**config.mk**
```make
export PLATFORM = asap7
export DESIGN_NAME = conv_layer_sched_flat
export DESIGN_NICKNAME = d
export VERILOG_FILES = /design/src/rtl/conv_layer_sched_if.sv /design/src/rtl/conv_layer_sched.sv /design/src/flat_wrapper.sv
export SDC_FILE = /design/constraint.sdc
export NUM_CORES = 1
export LEC_CHECK = 0
export BUFFER_PORTS_ARGS = -buffer_cell BUFx3_ASAP7_75t_R
export CORE_ASPECT_RATIO = 0.9
export CORE_MARGIN = 3
export CORE_UTILIZATION = 46
export CORNER = WC
export DETAILED_ROUTE_END_ITERATION = 8
export PLACE_DENSITY = 0.89
export SYNTH_ARGS = -nofsm -noshare
export SYNTH_HDL_FRONTEND = slang
export SYNTH_SLANG_ARGS = --single-unit
```
**constraint.sdc**
```tcl
# times in ps, capacitances in fF
create_clock -name clk -period 440 [get_ports clk]
set_input_delay 44 -clock clk [delete_from_list [all_inputs] [get_ports clk]]
set_output_delay 44 -clock clk [all_outputs]
set_load 0.5 [all_outputs]
```
**src/rtl/conv_layer_sched_if.sv**
```systemverilog
// rtl/conv_layer_sched_if.sv - weight-memory, conv-core and output-capture signals of the layer scheduler
interface conv_layer_sched_if #(
  parameter int IC   = 8,
  parameter int OC_W = 4
);
  logic              wt_re;
  logic [OC_W-1:0]   wt_addr;
  logic [IC*9-1:0]   wt_rdata;
  logic              core_run;
  logic [IC*9-1:0]   core_weights;
  logic              core_done;
  logic              out_we;
  logic [OC_W-1:0]   out_oc;

  // Scheduler side
  modport master (
    output wt_re, wt_addr, core_run, core_weights, out_we, out_oc,
    input  wt_rdata, core_done
  );

  // Memory / core / feature-map buffer side
  modport slave (
    input  wt_re, wt_addr, core_run, core_weights, out_we, out_oc,
    output wt_rdata, core_done
  );
endinterface

```
**src/rtl/conv_layer_sched.sv**
```systemverilog
// rtl/conv_layer_sched.sv - sequences one conv core over all output channels; optional CONV_SCHED_PERF_EN cycle counter
module conv_layer_sched #(
  parameter int IC     = 8,
  parameter int OC_MAX = 16,
  parameter int OC_W   = $clog2(OC_MAX)
) (
  input  logic              clk,
  input  logic              rst,
  input  logic              start_i,
  input  logic              abort_i,
  input  logic [OC_W:0]     cfg_num_oc_i,
  output logic              busy_o,
  output logic              done_o,
  output logic [31:0]       perf_cycles_o,
  conv_layer_sched_if.master bus
);

  typedef enum logic [2:0] {
    IDLE  = 3'd0,
    FETCH = 3'd1,
    WAIT  = 3'd2,
    RUN   = 3'd3,
    STORE = 3'd4,
    DONE  = 3'd5
  } state_t;

  localparam logic [OC_W:0] OC_MAX_L = (OC_W+1)'(OC_MAX);
  localparam logic [OC_W:0] ONE_L    = (OC_W+1)'(1);

  state_t            state_q;
  logic [OC_W-1:0]   oc_q;
  logic [OC_W:0]     num_oc_q;
  logic              busy_q;
  logic              done_q;
  logic              wt_re_q;
  logic [OC_W-1:0]   wt_addr_q;
  logic              core_run_q;
  logic [IC*9-1:0]   core_weights_q;
  logic              out_we_q;
  logic [OC_W-1:0]   out_oc_q;

  logic              start_acc;
  logic [OC_W:0]     num_oc_clamped;
  logic              last_oc;

  // A start is only taken in IDLE, and a coincident abort suppresses it
  assign start_acc      = (state_q == IDLE) && start_i && !abort_i;
  assign num_oc_clamped = (cfg_num_oc_i > OC_MAX_L) ? OC_MAX_L : cfg_num_oc_i;
  assign last_oc        = ({1'b0, oc_q} == (num_oc_q - ONE_L));

  // Channel sequencer; every output is set on the transition into the state that owns it
  always_ff @(posedge clk) begin
    if (rst) begin
      state_q        <= IDLE;
      oc_q           <= '0;
      num_oc_q       <= '0;
      busy_q         <= 1'b0;
      done_q         <= 1'b0;
      wt_re_q        <= 1'b0;
      wt_addr_q      <= '0;
      core_run_q     <= 1'b0;
      core_weights_q <= '0;
      out_we_q       <= 1'b0;
      out_oc_q       <= '0;
    end else if (abort_i && (state_q != IDLE)) begin
      state_q    <= IDLE;
      busy_q     <= 1'b0;
      done_q     <= 1'b0;
      wt_re_q    <= 1'b0;
      core_run_q <= 1'b0;
      out_we_q   <= 1'b0;
    end else begin
      case (state_q)
        IDLE: begin
          if (start_acc) begin
            num_oc_q <= num_oc_clamped;
            oc_q     <= '0;
            busy_q   <= 1'b1;
            if (cfg_num_oc_i == '0) begin
              done_q  <= 1'b1;
              state_q <= DONE;
            end else begin
              wt_re_q   <= 1'b1;
              wt_addr_q <= '0;
              state_q   <= FETCH;
            end
          end
        end
        FETCH: begin
          wt_re_q <= 1'b0;
          state_q <= WAIT;
        end
        WAIT: begin
          core_weights_q <= bus.wt_rdata;
          core_run_q     <= 1'b1;
          state_q        <= RUN;
        end
        RUN: begin
          if (bus.core_done) begin
            core_run_q <= 1'b0;
            out_we_q   <= 1'b1;
            out_oc_q   <= oc_q;
            state_q    <= STORE;
          end
        end
        STORE: begin
          out_we_q <= 1'b0;
          if (last_oc) begin
            done_q  <= 1'b1;
            state_q <= DONE;
          end else begin
            oc_q      <= oc_q + OC_W'(1);
            wt_re_q   <= 1'b1;
            wt_addr_q <= oc_q + OC_W'(1);
            state_q   <= FETCH;
          end
        end
        DONE: begin
          done_q  <= 1'b0;
          busy_q  <= 1'b0;
          state_q <= IDLE;
        end
        default: begin
          state_q <= IDLE;
        end
      endcase
    end
  end

  assign busy_o           = busy_q;
  assign done_o           = done_q;
  assign bus.wt_re        = wt_re_q;
  assign bus.wt_addr      = wt_addr_q;
  assign bus.core_run     = core_run_q;
  assign bus.core_weights = core_weights_q;
  assign bus.out_we       = out_we_q;
  assign bus.out_oc       = out_oc_q;

`ifdef CONV_SCHED_PERF_EN
  logic [31:0] perf_q;
  logic [31:0] perf_d;

  // Core-active cycle count: restarts on each accepted start, saturates, holds when idle
  always_comb begin
    perf_d = perf_q;
    if (start_acc) begin
      perf_d = '0;
    end else if (core_run_q && (perf_q != 32'hFFFF_FFFF)) begin
      perf_d = perf_q + 32'd1;
    end
  end

  // Perf counter register
  always_ff @(posedge clk) begin
    if (rst) begin
      perf_q <= '0;
    end else begin
      perf_q <= perf_d;
    end
  end

  assign perf_cycles_o = perf_q;
`else
  assign perf_cycles_o = 32'd0;
`endif

endmodule

```
**src/flat_wrapper.sv**
```systemverilog
// flat-port wrapper written by rule: the top's interface ports become plain ports
module conv_layer_sched_flat 
#(
  parameter int IC     = 8,
  parameter int OC_MAX = 16,
  parameter int OC_W   = $clog2(OC_MAX)
)
  (clk, rst, start_i, abort_i, cfg_num_oc_i, busy_o, done_o, perf_cycles_o, bus_wt_re, bus_wt_addr, bus_core_run, bus_core_weights, bus_out_we, bus_out_oc, bus_wt_rdata, bus_core_done);
  conv_layer_sched_if #(.IC(IC), .OC_W(OC_W)) bus_i ();
  input  logic clk;
  input  logic rst;
  input  logic start_i;
  input  logic abort_i;
  input  logic [OC_W:0] cfg_num_oc_i;
  output logic busy_o;
  output logic done_o;
  output logic [31:0] perf_cycles_o;
  output wire logic [$bits(bus_i.wt_re)-1:0] bus_wt_re;
  output wire logic [$bits(bus_i.wt_addr)-1:0] bus_wt_addr;
  output wire logic [$bits(bus_i.core_run)-1:0] bus_core_run;
  output wire logic [$bits(bus_i.core_weights)-1:0] bus_core_weights;
  output wire logic [$bits(bus_i.out_we)-1:0] bus_out_we;
  output wire logic [$bits(bus_i.out_oc)-1:0] bus_out_oc;
  input wire logic [$bits(bus_i.wt_rdata)-1:0] bus_wt_rdata;
  input wire logic [$bits(bus_i.core_done)-1:0] bus_core_done;
  assign bus_wt_re = bus_i.wt_re;
  assign bus_wt_addr = bus_i.wt_addr;
  assign bus_core_run = bus_i.core_run;
  assign bus_core_weights = bus_i.core_weights;
  assign bus_out_we = bus_i.out_we;
  assign bus_out_oc = bus_i.out_oc;
  assign bus_i.wt_rdata = bus_wt_rdata;
  assign bus_i.core_done = bus_core_done;
  conv_layer_sched #(.IC(IC), .OC_MAX(OC_MAX), .OC_W(OC_W)) u_core (.clk(clk), .rst(rst), .start_i(start_i), .abort_i(abort_i), .cfg_num_oc_i(cfg_num_oc_i), .busy_o(busy_o), .done_o(done_o), .perf_cycles_o(perf_cycles_o), .bus(bus_i));
endmodule
```
==> impl_summary.md <==
Logic synthesis
For this run, the number of Yosys warnings is 1. The share of synthesized cell area in and, or, nand and nor gates is 0.0931. Of the total synthesized cell area, the portion taken by full adders, half adders and majority gates is 0. In the synthesized netlist the async set-or-reset flop fraction comes to 0.

Of the synthesized area, sequential elements account for 0.401. The synthesized-area fraction occupied by ao, oa, aoi and oai cells is 0.277. By area, the combinational part of the netlist is dominated by compound AO/OA/AOI/OAI gates. In this run the cell area of the synthesized design comes to 70.5 um^2. Dividing the synthesized area by the synthesized cell count gives 0.116 um^2.

The predominant post-synthesis flop cell is DFFHQNx1_ASAP7_75t_R. Synthesis produced 609 cells. The number of storage elements in the synthesis netlist is 97. After synthesis, the netlist uses 31 different library cells. Of the total synthesized cell area, the portion taken by XOR and XNOR cells is 0.00931.

Clocking
The number of buffers on the longest clock path is 2. The tree built by TritonCTS fans out to 97 sinks. The CTS clock-pin slew for the worst setup and hold paths is 45 ps. The tree is rooted in a BUFx4_ASAP7_75t_R. The number of H-tree levels is 3. TritonCTS built the clock tree. Clock tree synthesis inserted a total of 9 buffers. The later pin in the worst-skew pair is clocked with a latency of 97 ps.

Min path
The worst hold path begins at rst. In this run the worst hold path is classified as in -> reg.

STA
In this run the tightest slew margin relative to its limit is 0.457. The post-route clock period utilization is 1.01. Once routing completed, OpenROAD measured the worst setup slack at -4.78 ps.

The final count of pins violating max slew was 0. The hold violation total from the final report is 0. Timing would allow up to 2250 MHz. The clock period minus final worst setup slack is 445 ps. Setup repair after global routing could not meet its margin everywhere. The post-route clock skew is 6.71 ps.

The aggregate negative setup slack is -21.7 ps. For the pin with the worst max-slew slack, the measured transition is 174 ps. The count of final setup violators is 9.

Drt
The iteration count of the initial detailed-routing pass is 4. Wire segments on M3 add up to 861 um in the final route. Dividing the detail-routed via count by the number of cells gives 6.43. The M4 wire length is 287 um. The detailed router put a total of 675 um of wire on M2. The residual antenna-violating net count after detailed routing is 0. The number of remaining DRC errors is 0.

The routed layout has 5,535 vias. After detailed routing, the total wire length is 2.02 mm. The number of DRC markers in iteration 0 is 154. Dividing the detail-routed wire length by the instance count gives 2.34 um.

Die
The initial utilization of the core area, before any placement, comes to 0.478. The top-level port count is 199. The die covers 338 um^2.

The die boundary height is 17.7 um. The floorplan has 42 rows. The die is 19.1 um wide. The floorplan core area is 148 um^2.

Worst setup path
The highest cell delay on the worst timing path is 100 ps. STA classifies the critical path endpoint as a flop. The most frequent cell on the critical path is OA211x2_ASAP7_75t_R.

The start of the worst register-to-register path is u_core.num_oc_q[2]. The worst-path maximum fanout is 3. The launch point of the critical path is u_core.num_oc_q[2].

For the worst setup path, the data required time is 517 ps. The launching element type of the critical path is a flop. The library cell contributing the largest single delay on the critical path is DFFHQNx1_ASAP7_75t_R. For the worst setup path, the data arrival time is 522 ps. The critical path is of the reg -> reg type. Walking the worst path, the cells encountered are AND3x2 > XNOR2x2 > OA211x2 > OR4x2 > BUFx3 > NAND2x1 > OA211x2.

GRT
The first global-routing pass estimated 2.90 mm of wire. The via count of the first global-routing pass came to 5,094. Entering global routing, the biggest net connects 45 pins. For this run the aggregate overflow at the end of global routing stands at 0. In the global route stage, overall resource usage came out at 0.0686.

Final layout
In the final layout, the share of cells above drive strength 1 is 0.530. The area growth from synthesis to layout is 25.3%. The final net count is 854. For this run, the share of the core covered by cells in the final layout is 0.598. The number of antenna diodes in the final layout is 0.

Power
The peak ir drop on the vdd network is 0.00331 V. The power density over the cells is 8140 mW/mm^2. The static power due to leakage is 1330 nW.

Job
Max-cap violations in this run came to 0.

Place
The count of port buffers added during placement is 166. At the end of routability-driven placement, the weighted congestion stood at 0.542. The HPWL after detailed placement is 1.49 mm.

Outcome
The final reports fail on setup timing. The flow ran to the end, but the final reports show violations.
[per-stage QoR]
step	power [mW]	setup slack (ps)	instance area (um^2)	cells	hold slack, ps
floorplan	0.521	-6.68	71.9	640	63.8
global placement	0.569	-13.8	79.9	765	87.9
detailed placement	0.571	-16.5	79.9	765	87.4
CTS	0.720	-3.96	88.2	860	1.88
global route	0.744	-16.7	88.3	861	2.59
finish	0.719	-4.78	88.3	861	8.16
[path summary, 6_finish.rpt]
check             cells after the start  slack [ps]                     to
setup reg to reg                      7          -5      u_core.state_q[2]
hold / removal                        3           8  u_core.bus.wt_addr[2]
setup / recovery                      7          -5      u_core.state_q[2]
hold reg to reg                       1          87  u_core.bus.wt_addr[2]
[per-layer routing]
layer  track usage  vias to the layer above  part of all wire
M6               0                        0                 0
M1               -                     2184                 -
M4          0.0431                      127              0.14
M5          0.0386                        0             0.094
M7               0                        -                 0
M2           0.134                     2810              0.33
M3           0.123                      414              0.43
[critical path, delay by kind of cell (launching register included)]
| kind | cells | cell delay (ps) |
|---|---|---|
| AOI/OAI and AO/OA | 2 | 89 |
| xor gates and xnor gates | 1 | 55 |
| buffers and inverters | 1 | 36 |
| DFF | 1 | 100 |
| and+or+nand+nor | 3 | 145 |
[cell usage in the layout (no fill, tap or decap), drive strengths merged]
| cell | netlist | routed |
|---|---|---|
| OR2 | 5 | 5 |
| NAND3 | 1 | 1 |
| AOI21 | 2 | 2 |
| OA21 | 15 | 15 |
| AND2 | 9 | 9 |
| XOR2 | 1 | 1 |
| AOI211 | 2 | 2 |
| AO221 | 1 | 1 |
| NAND2 | 19 | 19 |
| CKINVDC | 0 | 1 |
| AO22 | 1 | 1 |
| INV | 99 | 102 |
| OR5 | 1 | 1 |
| AND4 | 4 | 4 |
| TIELO | 1 | 32 |
| XNOR2 | 3 | 3 |
| OA211 | 82 | 82 |
| OAI21 | 3 | 3 |
| OR3 | 13 | 13 |
| BUF | 149 | 282 |
| OR4 | 2 | 2 |
| DFFHQN | 97 | 97 |
| AND3 | 6 | 6 |
| NOR2 | 11 | 11 |
| AO21 | 82 | 82 |
[flip-flops by register name (all words and copies together) (netlist names)]
| signal | cells |
|---|---|
| u_core.bus.core_weights | 72 |
| u_core.bus.out_we | 1 |
| u_core.bus.wt_addr | 4 |
| u_core.oc_q | 4 |
| u_core.bus.core_run | 1 |
| u_core.state_q | 3 |
| u_core.done_o | 1 |
| u_core.busy_o | 1 |
| u_core.bus.wt_re | 1 |
| u_core.bus.out_oc | 4 |
| u_core.num_oc_q | 5 |
[where the power goes]
group	leakage [nW]	switching [mW]	internal, mW
Clock	43.6	0.0743	0.0719
Combinational	1040	0.126	0.160
Sequential	248	0.0138	0.272
[cells in the mapped netlist, drive strengths merged, types with 5 or more instances]
master / count / area [um^2]
AND2: 9 / 0.787
AND3: 6 / 0.525
AO21: 82 / 7.23
BUF: 149 / 11.1
DFFHQN: 97 / 28.3
INV: 99 / 4.33
NAND2: 19 / 1.78
NOR2: 11 / 0.962
OA21: 15 / 1.53
OA211: 82 / 9.56
OR2: 5 / 0.437
OR3: 13 / 1.14
[layout make-up]
class,count,area [um^2]
Timing Repair Buffer,270,22.5
Multi-Input combinational cell,263,26.8
Sequential cell,97,28.3
Fill cell,711,59.3
Inverter,99,4.37
Tap cell,84,2.45
Clock buffer,12,1.87
Tie cell,32,1.40
Clock inverter,4,0.671
[repair_timing]
action,4_1_cts,5_1_grt
endpoints found under the setup margin,10,10
gates resized for setup,0,1
pin swaps,2,8
setup buffers,3,0
hold endpoints to repair,79,0
gates cloned,0,1
hold buffers,76,0
[kinds of logic after synthesis]
family / after synthesis
AO/OA/AOI/OAI: 188
buffers and inverters: 248
other: 1
AND/OR/NAND/NOR: 71
flip-flops: 97
XOR/XNOR: 4
Power figures use the tool's default switching activity.
